==> config.mk <==
export PLATFORM = asap7
export DESIGN_NAME = phys_reg_free_list_flat
export DESIGN_NICKNAME = d
export VERILOG_FILES = /design/src/rtl/phys_reg_free_list_if.sv /design/src/rtl/phys_reg_free_list.sv /design/src/flat_wrapper.sv
export SDC_FILE = /design/constraint.sdc
export NUM_CORES = 1
export LEC_CHECK = 0
export BUFFER_PORTS_ARGS = -buffer_cell BUFx2_ASAP7_75t_R
export CORE_ASPECT_RATIO = 0.8
export CORE_MARGIN = 1
export CORE_UTILIZATION = 30
export CORNER = WC
export DETAILED_ROUTE_END_ITERATION = 10
export SYNTH_ARGS = -nofsm -noshare
export SYNTH_HDL_FRONTEND = slang
export SYNTH_SLANG_ARGS = --single-unit
==> constraint.sdc <==
# times in ps, capacitances in fF
create_clock -name clk -period 1380 [get_ports clk]
set_input_delay 138 -clock clk [delete_from_list [all_inputs] [get_ports clk]]
set_output_delay 138 -clock clk [all_outputs]
set_load 0.5 [all_outputs]
==> src/rtl/phys_reg_free_list_if.sv <==
// Allocation / release bundle between rename-dispatch-retire and the
// physical register free list.
//
// Signals:
//   alloc_req   [1:0]        per-slot allocation request (bit i = dispatch slot i)
//   alloc_grant              all-or-nothing grant for the current alloc_req
//   alloc_tags  [2*TAG_W-1:0] slot i tag at [i*TAG_W +: TAG_W]
//   free_valid  [1:0]        per-port release strobe
//   free_tags   [2*TAG_W-1:0] port i tag at [i*TAG_W +: TAG_W]
//   free_count  [5:0]        number of tags currently held in the list
//   error                    sticky protocol-error flag
//
// master = rename/retire side, slave = the free list.
interface phys_reg_free_list_if #(
    parameter int TAG_W = 5
);
    logic [1:0]         alloc_req;
    logic               alloc_grant;
    logic [2*TAG_W-1:0] alloc_tags;
    logic [1:0]         free_valid;
    logic [2*TAG_W-1:0] free_tags;
    logic [5:0]         free_count;
    logic               error;

    modport master (
        output alloc_req, free_valid, free_tags,
        input  alloc_grant, alloc_tags, free_count, error
    );

    modport slave (
        input  alloc_req, free_valid, free_tags,
        output alloc_grant, alloc_tags, free_count, error
    );
endinterface

==> src/rtl/phys_reg_free_list.sv <==
// Physical register free list for the out-of-order 6502 core.
// Hands out up to two free physical tags per cycle to rename/dispatch and
// takes back up to two released tags per cycle from retire. Tags 0 and 1 are
// the constant registers and never enter the list.
//
// Ports:
//   clk   sole clock, rising edge
//   rst   asynchronous active-low reset
//   bus   phys_reg_free_list_if.slave (alloc request/grant/tags, release
//         strobes/tags, free_count, sticky error)
module phys_reg_free_list #(
    parameter int TAG_W      = 5,
    parameter int NUM_TAGS   = 32,
    parameter int FIRST_FREE = 6
) (
    input  logic                    clk,
    input  logic                    rst,
    phys_reg_free_list_if.slave     bus
);
    localparam int DEPTH    = NUM_TAGS - 2;
    localparam int PTR_W    = $clog2(DEPTH);
    localparam int CNT_W    = 6;
    localparam int INIT_CNT = NUM_TAGS - FIRST_FREE;

    logic [TAG_W-1:0]    fifo_q [DEPTH];
    logic [PTR_W-1:0]    head_q, head_d;
    logic [PTR_W-1:0]    tail_q, tail_d;
    logic [CNT_W-1:0]    count_q, count_d;
    logic [NUM_TAGS-1:0] in_list_q, in_list_d;
    logic                error_q, error_d;

    logic [1:0]       n_alloc, n_free;
    logic             grant;
    logic [TAG_W-1:0] alloc_tag0, alloc_tag1;
    logic [TAG_W-1:0] free_tag0, free_tag1;
    logic             real0, real1, accept0, accept1, dup0, dup1;
    logic [PTR_W-1:0] wr_ptr1;

    // DEPTH is not a power of two, so pointer wrap is compare-and-subtract.
    function automatic logic [PTR_W-1:0] ptrAdd(input logic [PTR_W-1:0] p,
                                                 input logic [1:0] n);
        logic [PTR_W:0] sum;
        sum = {1'b0, p} + (PTR_W+1)'(n);
        if (sum >= (PTR_W+1)'(DEPTH))
            sum = sum - (PTR_W+1)'(DEPTH);
        return sum[PTR_W-1:0];
    endfunction

    // Allocation: requesting slots are compressed onto consecutive entries
    // starting at head, so a lone slot-1 request takes fifo[head].
    always_comb begin
        n_alloc    = {1'b0, bus.alloc_req[0]} + {1'b0, bus.alloc_req[1]};
        grant      = (count_q >= CNT_W'(n_alloc));
        alloc_tag0 = fifo_q[head_q];
        alloc_tag1 = fifo_q[bus.alloc_req[0] ? ptrAdd(head_q, 2'd1) : head_q];
    end

    // Release: port 0 is handled before port 1, so port 1 repeating port 0's
    // accepted tag counts as a double free.
    always_comb begin
        free_tag0 = bus.free_tags[TAG_W-1:0];
        free_tag1 = bus.free_tags[2*TAG_W-1:TAG_W];
        real0     = bus.free_valid[0] && (free_tag0 > TAG_W'(1));
        real1     = bus.free_valid[1] && (free_tag1 > TAG_W'(1));
        accept0   = real0 && !in_list_q[free_tag0];
        dup0      = real0 &&  in_list_q[free_tag0];
        dup1      = real1 && (in_list_q[free_tag1] || (accept0 && free_tag1 == free_tag0));
        accept1   = real1 && !dup1;
        n_free    = {1'b0, accept0} + {1'b0, accept1};
        wr_ptr1   = accept0 ? ptrAdd(tail_q, 2'd1) : tail_q;
    end

    // Next-state bookkeeping. A granted tag is in the list and an accepted
    // tag is not, so the clear and set below never touch the same bit.
    always_comb begin
        in_list_d = in_list_q;
        if (grant && bus.alloc_req[0]) in_list_d[alloc_tag0] = 1'b0;
        if (grant && bus.alloc_req[1]) in_list_d[alloc_tag1] = 1'b0;
        if (accept0) in_list_d[free_tag0] = 1'b1;
        if (accept1) in_list_d[free_tag1] = 1'b1;
        head_d  = grant ? ptrAdd(head_q, n_alloc) : head_q;
        tail_d  = ptrAdd(tail_q, n_free);
        count_d = count_q - (grant ? CNT_W'(n_alloc) : CNT_W'(0)) + CNT_W'(n_free);
        error_d = error_q | dup0 | dup1;
    end

    always_ff @(posedge clk or negedge rst) begin
        if (!rst) begin
            for (int i = 0; i < DEPTH; i++)
                fifo_q[i] <= (i < INIT_CNT) ? TAG_W'(FIRST_FREE + i) : '0;
            for (int t = 0; t < NUM_TAGS; t++)
                in_list_q[t] <= (t >= FIRST_FREE);
            head_q  <= '0;
            tail_q  <= PTR_W'(INIT_CNT % DEPTH);
            count_q <= CNT_W'(INIT_CNT);
            error_q <= 1'b0;
        end else begin
            if (accept0) fifo_q[tail_q]  <= free_tag0;
            if (accept1) fifo_q[wr_ptr1] <= free_tag1;
            in_list_q <= in_list_d;
            head_q    <= head_d;
            tail_q    <= tail_d;
            count_q   <= count_d;
            error_q   <= error_d;
        end
    end

    assign bus.alloc_grant = grant;
    assign bus.alloc_tags  = {alloc_tag1, alloc_tag0};
    assign bus.free_count  = count_q;
    assign bus.error       = error_q;
endmodule
==> src/flat_wrapper.sv <==
// flat-port wrapper written by rule: the top's interface ports become plain ports
module phys_reg_free_list_flat 
#(
    parameter int TAG_W      = 5,
    parameter int NUM_TAGS   = 32,
    parameter int FIRST_FREE = 6
)
  (clk, rst, bus_alloc_req, bus_free_valid, bus_free_tags, bus_alloc_grant, bus_alloc_tags, bus_free_count, bus_error);
  phys_reg_free_list_if #(.TAG_W(TAG_W)) bus_i ();
  input  logic clk;
  input  logic rst;
  input wire logic [$bits(bus_i.alloc_req)-1:0] bus_alloc_req;
  input wire logic [$bits(bus_i.free_valid)-1:0] bus_free_valid;
  input wire logic [$bits(bus_i.free_tags)-1:0] bus_free_tags;
  output wire logic [$bits(bus_i.alloc_grant)-1:0] bus_alloc_grant;
  output wire logic [$bits(bus_i.alloc_tags)-1:0] bus_alloc_tags;
  output wire logic [$bits(bus_i.free_count)-1:0] bus_free_count;
  output wire logic [$bits(bus_i.error)-1:0] bus_error;
  assign bus_i.alloc_req = bus_alloc_req;
  assign bus_i.free_valid = bus_free_valid;
  assign bus_i.free_tags = bus_free_tags;
  assign bus_alloc_grant = bus_i.alloc_grant;
  assign bus_alloc_tags = bus_i.alloc_tags;
  assign bus_free_count = bus_i.free_count;
  assign bus_error = bus_i.error;
  phys_reg_free_list #(.TAG_W(TAG_W), .NUM_TAGS(NUM_TAGS), .FIRST_FREE(FIRST_FREE)) u_core (.clk(clk), .rst(rst), .bus(bus_i));
endmodule
==> flow_summary.yaml, run 1 <==
cts:
  numClockSinks: 199
  tritoncts: "done"
  root_buffer: "BUFx8"
  cts_hold_buf: 0
  clockBufferDepth: 2
  cts.repair.resized: 0
  clk_pin_slew_worst_paths_ps: 22
  cts_buffers: 17
  h-tree-depth: 4
  post-cts-setup-buffer-count: 0
  clock_latency_ps: 125
final_layout:
  fin_util: 0.3175
  final_cell_area_um2: 273.9
  layout-drive-gt1-share: 0.3348
  num_antenna_cells: 0
  syn_to_final_growth_pct: 4.769
  nets: 2239
placed_design:
  io_buffers: 33
  placed_area_um2: 266.2
  gp_congestion: 0.6325
  hpwl_mm: 5.968
route:
  wl_mm: 8.726
  routedLengthm2_mm: 3.191
  wl_per_cell_um: 3.527
  route.m3.wl_mm: 3.852
  drcViolationCount: 0
  highest_layer: "M6"
  ant_nets: 0
  viasPerCell: 9.496
  m4WireLength_mm: 1.506
  first_pass_iters: 4
  num_vias: 23490
  drt_iter0_drc: 855
synth:
  yosys_warnings: 1
  synth.distinct_cells: 43
  synth_compound_area_frac: 0.3169
  ys_top_cells_by_area: "DFFASRHQNx1 (29%), OA21x2 (12%), NAND2x1 (7.4%)"
  netlist_area_um2: 261.4
  synthXorXnorAreaFrac: 0.009816
  synth_cells: 2139
  synthFlopType: "DFFASRHQNx1"
  ys_seq_area_frac: 0.2886
  synth_top_area_frac: 0.2886
  synth-seq-cells: 199
  synth_simple_gate_area_share: 0.2901
  synth_comb_area_leader: "compound AO/OA/AOI/OAI gates"
  synthAdderAreaFrac: 0.005410
  syn_area_per_cell_um2: 0.1222
  async_flop_share: 1.000
  synth_top_cell_by_area: "DFFASRHQNx1"
setup_path:
  cp_slowest_cell: "DFFASRHQNx1"
  cpMostUsedCell: "BUFx2"
  worstPathCellList: "INVx2 -> BUFx2 -> OA21x2 -> OR3x1 -> AO21x1 -> OR3x1 -> AOI211x1 -> AOI211x1 -> BUFx2 -> INVx2 -> BUFx2"
  critPathMaxStageDelay_ps: 174
  worst_setup_path_start_kind: "register"
  path_max_fanout: 26
  worstPathArrival_ps: 1122
  endpoint_kind: "primary output"
  worstPathRequired_ps: 1242
  path_class: "register to primary output"
pwr:
  p_clk_frac: 0.109
  power.density_nw_per_um2: 4602
  seqPwrFrac: 0.243
  total_power_mw: 1.260
  swShare: 0.4577
  ir_drop_mv: 1.710
  combPwrFrac: 0.648
  leakagePower_nw: 2664
  p_switching_mw: 0.5769
  p_int_mw: 0.6808
timing:
  final-setup-viol-count: 0
  fin_skew_ps: 12.25
  period_needed_ps: 1260
  setup_tns_ps: 0
  slew_viol_final: 44
  fmaxAchievable_mhz: 793.5
  worst_pin_slew_ps: 333.5
  finalHoldViolations: 0
  finalCritPeriodShare: 0.9132
  rsz0062_at_grt: "no"
  slew_headroom: -0.04230
floorplan:
  core_area_um2: 862.7
  dieHeight_um: 28.40
  io_pins: 34
  start_util: 0.3030
  dieArea_um2: 994.1
  num_rows: 97
  dieWidth_um: 35.00
grt:
  grt_max_degree: 78
  grt_usage: 0.1024
  overflow: 0
  grt_pass1_vias: 19320
  grt_pass1_wl_mm: 12.37
job:
  drv_cap: 0
status:
  status: "finished with violations"
  violations: "max-slew violations"
hold_path:
  min_path_type: "primary input to asynchronous set/reset pin"
[final timing paths]
kind | startpoint | to | slack [ps] | depth (start not counted)
worst max register to register | u_core.head_q[1]$_DFFE_PN0P_ | u_core.in_list_q[1]$_DFF_PN0_ | 285 | 12
max in group asynchronous | rst | u_core.fifo_q[94]$_DFF_PN1_ | 936 | 3
worst max-delay path | u_core.head_q[1]$_DFFE_PN0P_ | bus_alloc_tags[6] | 120 | 11
min in group clk | bus_free_valid[0] | u_core.bus.error$_DFF_PN0_ | 87 | 3
worst min-delay path | rst | u_core.bus.free_count[2]$_DFF_PN0_ | 42 | 1
worst min register to register | u_core.in_list_q[30]$_DFF_PN1_ | u_core.in_list_q[30]$_DFF_PN1_ | 112 | 2
[power by group through the flow]
stage	combinational, mW	sequential, mW	clock, mW
2_1_floorplan	0.694	0.283	0
3_3_place_gp	0.788	0.306	0
3_5_place_dp	0.793	0.306	0
4_1_cts	0.796	0.305	0.138
5_1_grt	0.837	0.310	0.143
6_report	0.817	0.306	0.138
[state kept, by name, summed over array words and instances, names as in the netlist]
name and flops:
u_core.in_list_q 32, u_core.bus.error 1, u_core.head_q 5, u_core.tail_q 5
u_core.fifo_q 150, u_core.bus.free_count 6
[cells by family (layout without fill, tap and decap cells)]
logic type / after synthesis / count (layout)
AO/OA/AOI/OAI: 743 / 743
flip-flops: 199 / 199
other: 1 / 199
XOR/XNOR: 16 / 16
buffers and inverters: 355 / 249
AND/OR/NAND/NOR: 817 / 817
adder cells (fa/ha/maj): 8 / 8
[layout by cell type (no fill, tap or decap), types with 4 or more instances in the layout]
| cell type | Yosys | final |
|---|---|---|
| AND2x2 | 145 | 145 |
| AND3x1 | 44 | 44 |
| AND4x1 | 37 | 37 |
| AND5x1 | 4 | 4 |
| AO211x2 | 4 | 4 |
| AO21x1 | 136 | 135 |
| AO221x1 | 49 | 49 |
| AO22x1 | 8 | 8 |
| AO31x2 | 4 | 4 |
| AO32x1 | 42 | 42 |
| AOI211x1 | 13 | 13 |
| AOI21x1 | 25 | 25 |
| AOI22x1 | 4 | 4 |
| BUFx16f | 0 | 16 |
| BUFx2 | 177 | 68 |
| BUFx3 | 29 | 7 |
| BUFx8 | 0 | 6 |
| DFFASRHQNx1 | 199 | 199 |
| FAx1 | 5 | 5 |
| INVx1 | 133 | 131 |
| INVx2 | 3 | 5 |
| NAND2x1 | 222 | 222 |
| NOR2x1 | 74 | 74 |
| NOR3x1 | 4 | 4 |
| OA211x2 | 104 | 104 |
| OA21x2 | 300 | 300 |
| OA22x2 | 5 | 5 |
| OA31x2 | 6 | 6 |
| OAI21x1 | 34 | 34 |
| OAI22x1 | 5 | 5 |
| OR2x2 | 38 | 38 |
| OR3x1 | 97 | 97 |
| OR4x1 | 81 | 81 |
| OR5x1 | 68 | 68 |
| TIEHIx1 | 1 | 199 |
| XNOR2x2 | 8 | 8 |
| XOR2x2 | 8 | 8 |
[synthesized netlist by cell type (25+ instances only)]
cell / count
OA21x2: 300
NAND2x1: 222
DFFASRHQNx1: 199
BUFx2: 177
AND2x2: 145
AO21x1: 136
INVx1: 133
OA211x2: 104
OR3x1: 97
OR4x1: 81
NOR2x1: 74
OR5x1: 68
AO221x1: 49
AND3x1: 44
AO32x1: 42
OR2x2: 38
AND4x1: 37
OAI21x1: 34
BUFx3: 29
AOI21x1: 25
[area by class of cell]
cell class | count | area, um2
clock inverter | 10 | 1.414
tap | 243 | 7.086
timing repair buffer | 80 | 6.240
inverter | 137 | 6.109
sequential | 199 | 75.44
tie | 199 | 8.704
multi-input combinational | 1584 | 162.7
fill | 3973 | 588.8
clock buffer | 22 | 6.211
[critical path: cells and delay by family (launching register included)]
kind / cells / cell delay [ps]
buffers and inverters: 5 / 431
AOI/OAI and AO/OA: 4 / 227
DFF: 1 / 174
and+or+nand+nor: 2 / 140
[stage by stage]
stage / hold WS (ps) / worst slack [ps] / instances
2_1_floorplan: 95.16 / 396.8 / 2337
3_3_place_gp: 111.4 / 198.3 / 2442
3_5_place_dp: 112.0 / 191.4 / 2442
4_1_cts: 38.66 / 147.6 / 2474
5_1_grt: 39.20 / 99.92 / 2474
6_report: 41.91 / 119.8 / 2474
[layer usage]
layer	vias to the layer above	GRT usage
M6	0	0
M7	-	0
M1	7709	-
M4	225	0.04278
M3	2548	0.1863
M2	13000	0.2575
M5	12	0.01677
Power figures use the tool's default switching activity.
==> inputs of run 2 (changes only) <==
CORE_MARGIN = 0.5   (was 1)
==> run 2 against run 1 <==
Effect of this change:
- the flow now finishes without violations
- worst hold slack lost 2.5 ps
- clock power is essentially flat
- critical path depth is the same
- clock skew grew 5.5 ps
- non-clock buffer count shrank 2
- total power shrank 0.25%
- count of clock-buffer cells in the layout shrank 2
- combinational power is essentially flat
==> flow_summary.yaml, run 2 (synthesis gave the netlist of run 1 again) <==
setup_path:
  worst_setup_path_start_kind: "register"
  endpoint_kind: "primary output"
  worstPathRequired_ps: 1242
  cp_num_buf_inv: 4
  worstPathArrival_ps: 1058
  regToRegSetupSlack_ps: 349
  crit_family: "simple AND/OR/NAND/NOR gates"
  path_max_fanout: 26
  r2r-start: "u_core.head_q[2]$_DFFE_PN0P_"
  cp_slowest_cell: "DFFASRHQNx1"
  worstPathCellList: "NOR3x1 -> BUFx2 -> AND2x2 -> OR3x1 -> AO21x1 -> OR3x1 -> AOI211x1 -> AOI211x1 -> BUFx2 -> INVx2 -> BUFx2"
  path_class: "register to primary output"
  cpMostUsedCell: "BUFx2"
  rr_worst_depth: 12
  timing.rr.end: "u_core.in_list_q[1]$_DFF_PN0_"
  critPathMaxStageDelay_ps: 166
route:
  drt_iter0_drc: 836
  num_vias: 23390
  first_pass_iters: 5
  drcViolationCount: 0
  wl_mm: 8.623
  wl_per_cell_um: 3.488
  viasPerCell: 9.462
  ant_nets: 0
timing:
  slew_viol_final: 0
  final-setup-viol-count: 0
  fmaxAchievable_mhz: 836.2
  period_needed_ps: 1196
  setup_tns_ps: 0
  rsz0062_at_grt: "no"
  finalHoldViolations: 0
  fin_skew_ps: 17.74
  finalCritPeriodShare: 0.8666
  slew_headroom: 0.1091
  worst_slack_ps: 184.0
  worst_pin_slew_ps: 285.1
cts:
  post-cts-setup-buffer-count: 0
  clock_latency_ps: 130
  h-tree-depth: 4
  cts_hold_buf: 0
  clk_pin_slew_worst_paths_ps: 23
  cts.repair.resized: 0
  clockBufferDepth: 2
  tritoncts: "done"
  cts_buffers: 17
  root_buffer: "BUFx8"
  numClockSinks: 199
grt:
  grt_usage: 0.1078
  grt_max_degree: 66
  overflow: 0
  grt_pass1_vias: 19120
  grt_pass1_wl_mm: 12.20
final_layout:
  multi_input_area_um2: 162.7
  layout-drive-gt1-share: 0.3342
  nets: 2237
  seq_area_um2: 75.44
  num_antenna_cells: 0
  nFillCells: 3944
  final_cells: 2472
  fin_util: 0.3175
  largest_reg_flops: 150
  syn_to_final_growth_pct: 4.769
  top_register: "u_core.fifo_q"
  layout_common_cells: "OA21x2 (300), NAND2x1 (222), DFFASRHQNx1 (199), TIEHIx1 (199), AND2x2 (145)"
  final_common_cell: "OA21x2"
job:
  drv_cap: 0
floorplan:
  dieHeight_um: 27.40
  io_pins: 34
  core_area_um2: 862.7
  num_rows: 97
  dieWidth_um: 34.00
  dieArea_um2: 931.7
  start_util: 0.3030
pwr:
  combPwrFrac: 0.648
  total_power_mw: 1.257
  leakagePower_nw: 2669
  p_switching_mw: 0.5766
  p_int_mw: 0.6780
  p_clk_frac: 0.109
  power.density_nw_per_um2: 4591
  swShare: 0.4586
  ir_drop_mv: 1.709
  seqPwrFrac: 0.243
placed_design:
  io_buffers: 33
  pre_cts_slack_ps: 237.3
  hpwl_mm: 5.911
  dp_cells: 2440
  gp_congestion: 0.6305
status:
  status: "finished clean"
hold_path:
  min_path_type: "primary input to asynchronous set/reset pin"
[run 2: how the worst max path moves through the flow]
stage / cells after the start / start / slack (ps) / end
floorplan: 19 / bus_free_tags[0] / 397 / u_core.bus.free_count[5]$_DFF_PN0_
global placement: 16 / bus_free_tags[1] / 243 / u_core.bus.free_count[5]$_DFF_PN0_
detailed placement: 16 / bus_free_tags[1] / 237 / u_core.bus.free_count[5]$_DFF_PN0_
CTS: 12 / u_core.head_q[1]$_DFFE_PN0P_ / 210 / bus_alloc_tags[6]
global route: 12 / u_core.head_q[1]$_DFFE_PN0P_ / 161 / bus_alloc_tags[6]
finish: 11 / u_core.head_q[2]$_DFFE_PN0P_ / 184 / bus_alloc_tags[6]
[run 2: cell type report]
cell class / instances / area share
Tap cell: 243 / 0.02587
Clock inverter: 12 / 0.006175
Multi-Input combinational cell: 1584 / 0.5940
Sequential cell: 199 / 0.2754
Tie cell: 199 / 0.03178
Clock buffer: 20 / 0.02140
Timing Repair Buffer: 78 / 0.02305
Inverter: 137 / 0.02231
[run 2: layer usage]
metal	vias up	global-route usage	routed length (um)
M1	7705	-	-
M2	12760	0.2756	3088
M3	2698	0.1886	3708
M4	225	0.04559	1581
M5	8	0.02310	240
M6	0	0.00006761	4
M7	-	0	0
[run 2: power groups by stage]
stage               registers [mW]  clock network (mW)  logic, mW
finish                       0.306               0.137      0.814
floorplan                    0.283                   0      0.694
detailed placement           0.306                   0      0.793
global placement             0.306                   0      0.788
global route                 0.309               0.143      0.836
CTS                          0.304               0.139      0.796
[run 2: per-stage QoR]
stage / area (um2) / hold WS, ps
after floorplan: 270.1 / 95.16
after global placement: 266.3 / 111.5
after detailed placement: 266.3 / 111.8
after CTS: 273.9 / 34.88
after global routing: 273.9 / 34.70
final: 273.9 / 39.40
==> inputs of run 3 (changes only) <==
CORE_ASPECT_RATIO = default   (was 0.8)
CTS_CLUSTER_DIAMETER = 10   (was default)
==> run 3 against run 2 <==
Effect of this change:
- sequential share of layout area shrank 0.10 points
- total power shrank 0.66%
- non-clock buffer count shrank 3
- critical endpoint is now bus_alloc_tags[7]
- clock power is essentially flat
- register-to-register slack lost 32 ps
- critical path depth is the same
- routed wire length shrank 2.7%
- first-iteration DRC count shrank 6.7%
- combinational power shrank 0.5%
- count of clock-buffer cells in the layout shrank 2
- core utilization is essentially flat
- fmax shrank 2.3%
==> flow_summary.yaml, run 3 (synthesis gave the netlist of run 1 again) <==
setup_path:
  path_max_fanout: 38
  rr_worst_depth: 12
  crit_end: "bus_alloc_tags[7]"
  crit_family: "simple AND/OR/NAND/NOR gates"
  worst_setup_path_start_kind: "register"
  r2r-start: "u_core.head_q[1]$_DFFE_PN0P_"
  endpoint_kind: "primary output"
  timing.rr.end: "u_core.in_list_q[1]$_DFF_PN0_"
  critPathMaxStageDelay_ps: 150
  worstPathCellList: "BUFx3 -> NOR2x1 -> NAND2x1 -> AND3x1 -> BUFx5 -> OA211x2 -> AO21x1 -> AO221x1 -> AND2x2 -> INVx2 -> BUFx2"
  path_class: "register to primary output"
  cp_slowest_cell: "DFFASRHQNx1"
  path_depth: 11
  worstPathRequired_ps: 1242
  cp_num_buf_inv: 4
  crit_start: "u_core.head_q[1]$_DFFE_PN0P_"
  regToRegSetupSlack_ps: 317
  worstPathArrival_ps: 1086
timing:
  slew_headroom: 0.1339
  setup_tns_ps: 0
  worst_pin_slew_ps: 277.2
  finalHoldViolations: 0
  rsz0062_at_grt: "no"
  fmaxAchievable_mhz: 816.7
  final-setup-viol-count: 0
  period_needed_ps: 1224
  slew_viol_final: 0
  fin_skew_ps: 9.368
  whs_ps: 36.44
  finalCritPeriodShare: 0.8873
route:
  num_vias: 22940
  wl_per_cell_um: 3.356
  first_pass_iters: 5
  viasPerCell: 9.181
  ant_nets: 0
  drcViolationCount: 0
  drt_iter0_drc: 780
  routedLengthm2_mm: 2.893
  route.m3.wl_mm: 4.063
  m4WireLength_mm: 1.159
  wl_mm: 8.386
pwr:
  power.density_nw_per_um2: 4543
  ir_drop_mv: 1.563
  leakagePower_nw: 2658
placed_design:
  gp_congestion: 0.6272
  io_buffers: 33
  placed_area_um2: 266.8
  hpwl_mm: 5.725
floorplan:
  num_rows: 109
  core_area_um2: 866.1
  dieHeight_um: 30.52
  start_util: 0.3018
  dieWidth_um: 30.52
  dieArea_um2: 931.3
  io_pins: 34
grt:
  grt_pass1_vias: 19470
  grt_pass1_wl_mm: 12.08
  grt_usage: 0.1062
  overflow: 0
  grt_max_degree: 66
cts:
  clock_latency_ps: 122
  h-tree-depth: 4
  cts_hold_buf: 0
  cts.repair.resized: 0
  clk_pin_slew_worst_paths_ps: 24
  cts_buffers: 17
  numClockSinks: 199
  post-cts-setup-buffer-count: 0
  clockBufferDepth: 2
  root_buffer: "BUFx8"
  tritoncts: "done"
final_layout:
  syn_to_final_growth_pct: 5.165
  final_common_cell: "OA21x2"
  num_antenna_cells: 0
  final_cell_area_um2: 274.9
  nets: 2234
  layout-drive-gt1-share: 0.3333
  top_register: "u_core.fifo_q"
  largest_reg_flops: 150
  layout_common_cells: "OA21x2 (300), NAND2x1 (222), DFFASRHQNx1 (199), TIEHIx1 (199), AND2x2 (145)"
job:
  drv_cap: 0
hold_path:
  min_path_type: "primary input to asynchronous set/reset pin"
status:
  status: "finished clean"
## run 3: changes by cell type in the layout (fill, tap and decap cells not counted)
cell	previous run	this run
INVx3	0	3
BUFx8	4	2
BUFx3	5	6
INVx4	4	2
CKINVDCx6p67	0	3
BUFx5	7	4
BUFx6f	2	1
INVx8	1	2
INVx6	2	1
INVx5	4	2
## run 3: worst min-delay path by stage
stage	from	endpoint	cells past startpoint
global placement	u_core.in_list_q[28]$_DFF_PN1_	u_core.in_list_q[28]$_DFF_PN1_	2
finish	rst	u_core.fifo_q[88]$_DFF_PN0_	1
global route	rst	u_core.fifo_q[88]$_DFF_PN0_	1
floorplan	rst	u_core.bus.free_count[1]$_DFF_PN1_	0
CTS	rst	u_core.fifo_q[75]$_DFF_PN0_	1
detailed placement	u_core.in_list_q[28]$_DFF_PN1_	u_core.in_list_q[28]$_DFF_PN1_	2
## run 3: through the flow
stage	util	setup slack, ps	std cells	total power, mW
3_5_place_dp	0.3080	195.2	2467	1.095
3_3_place_gp	0.3080	197.6	2467	1.090
4_1_cts	0.3174	164.7	2499	1.234
2_1_floorplan	-	396.8	2337	0.9770
5_1_grt	0.3174	122.1	2499	1.282
6_report	0.3174	155.5	2499	1.249
## run 3: cell type report
cell class,count,area [um2]
Inverter,137,6.109
Tie cell,199,8.704
Timing Repair Buffer,75,5.905
Sequential cell,199,75.44
Tap cell,273,7.961
Multi-Input combinational cell,1584,162.7
Clock inverter,14,2.610
Clock buffer,18,5.511
Fill cell,4048,591.2
## run 3: metal layers
layer  track usage  part of all wire  vias up
M7               0                 0        -
M6               0           0.00072        0
M5         0.02516             0.031       10
M4         0.03492              0.14      247
M3          0.2122              0.48     2145
M2          0.2457              0.34    12840
M1               -                 -     7699
## run 3: where the power goes
group          leakage, nW  switching, mW  internal, mW
registers              532         0.0736         0.228
clock network          148         0.0629        0.0733
logic                 1980          0.436         0.372
total                 2660          0.572         0.674
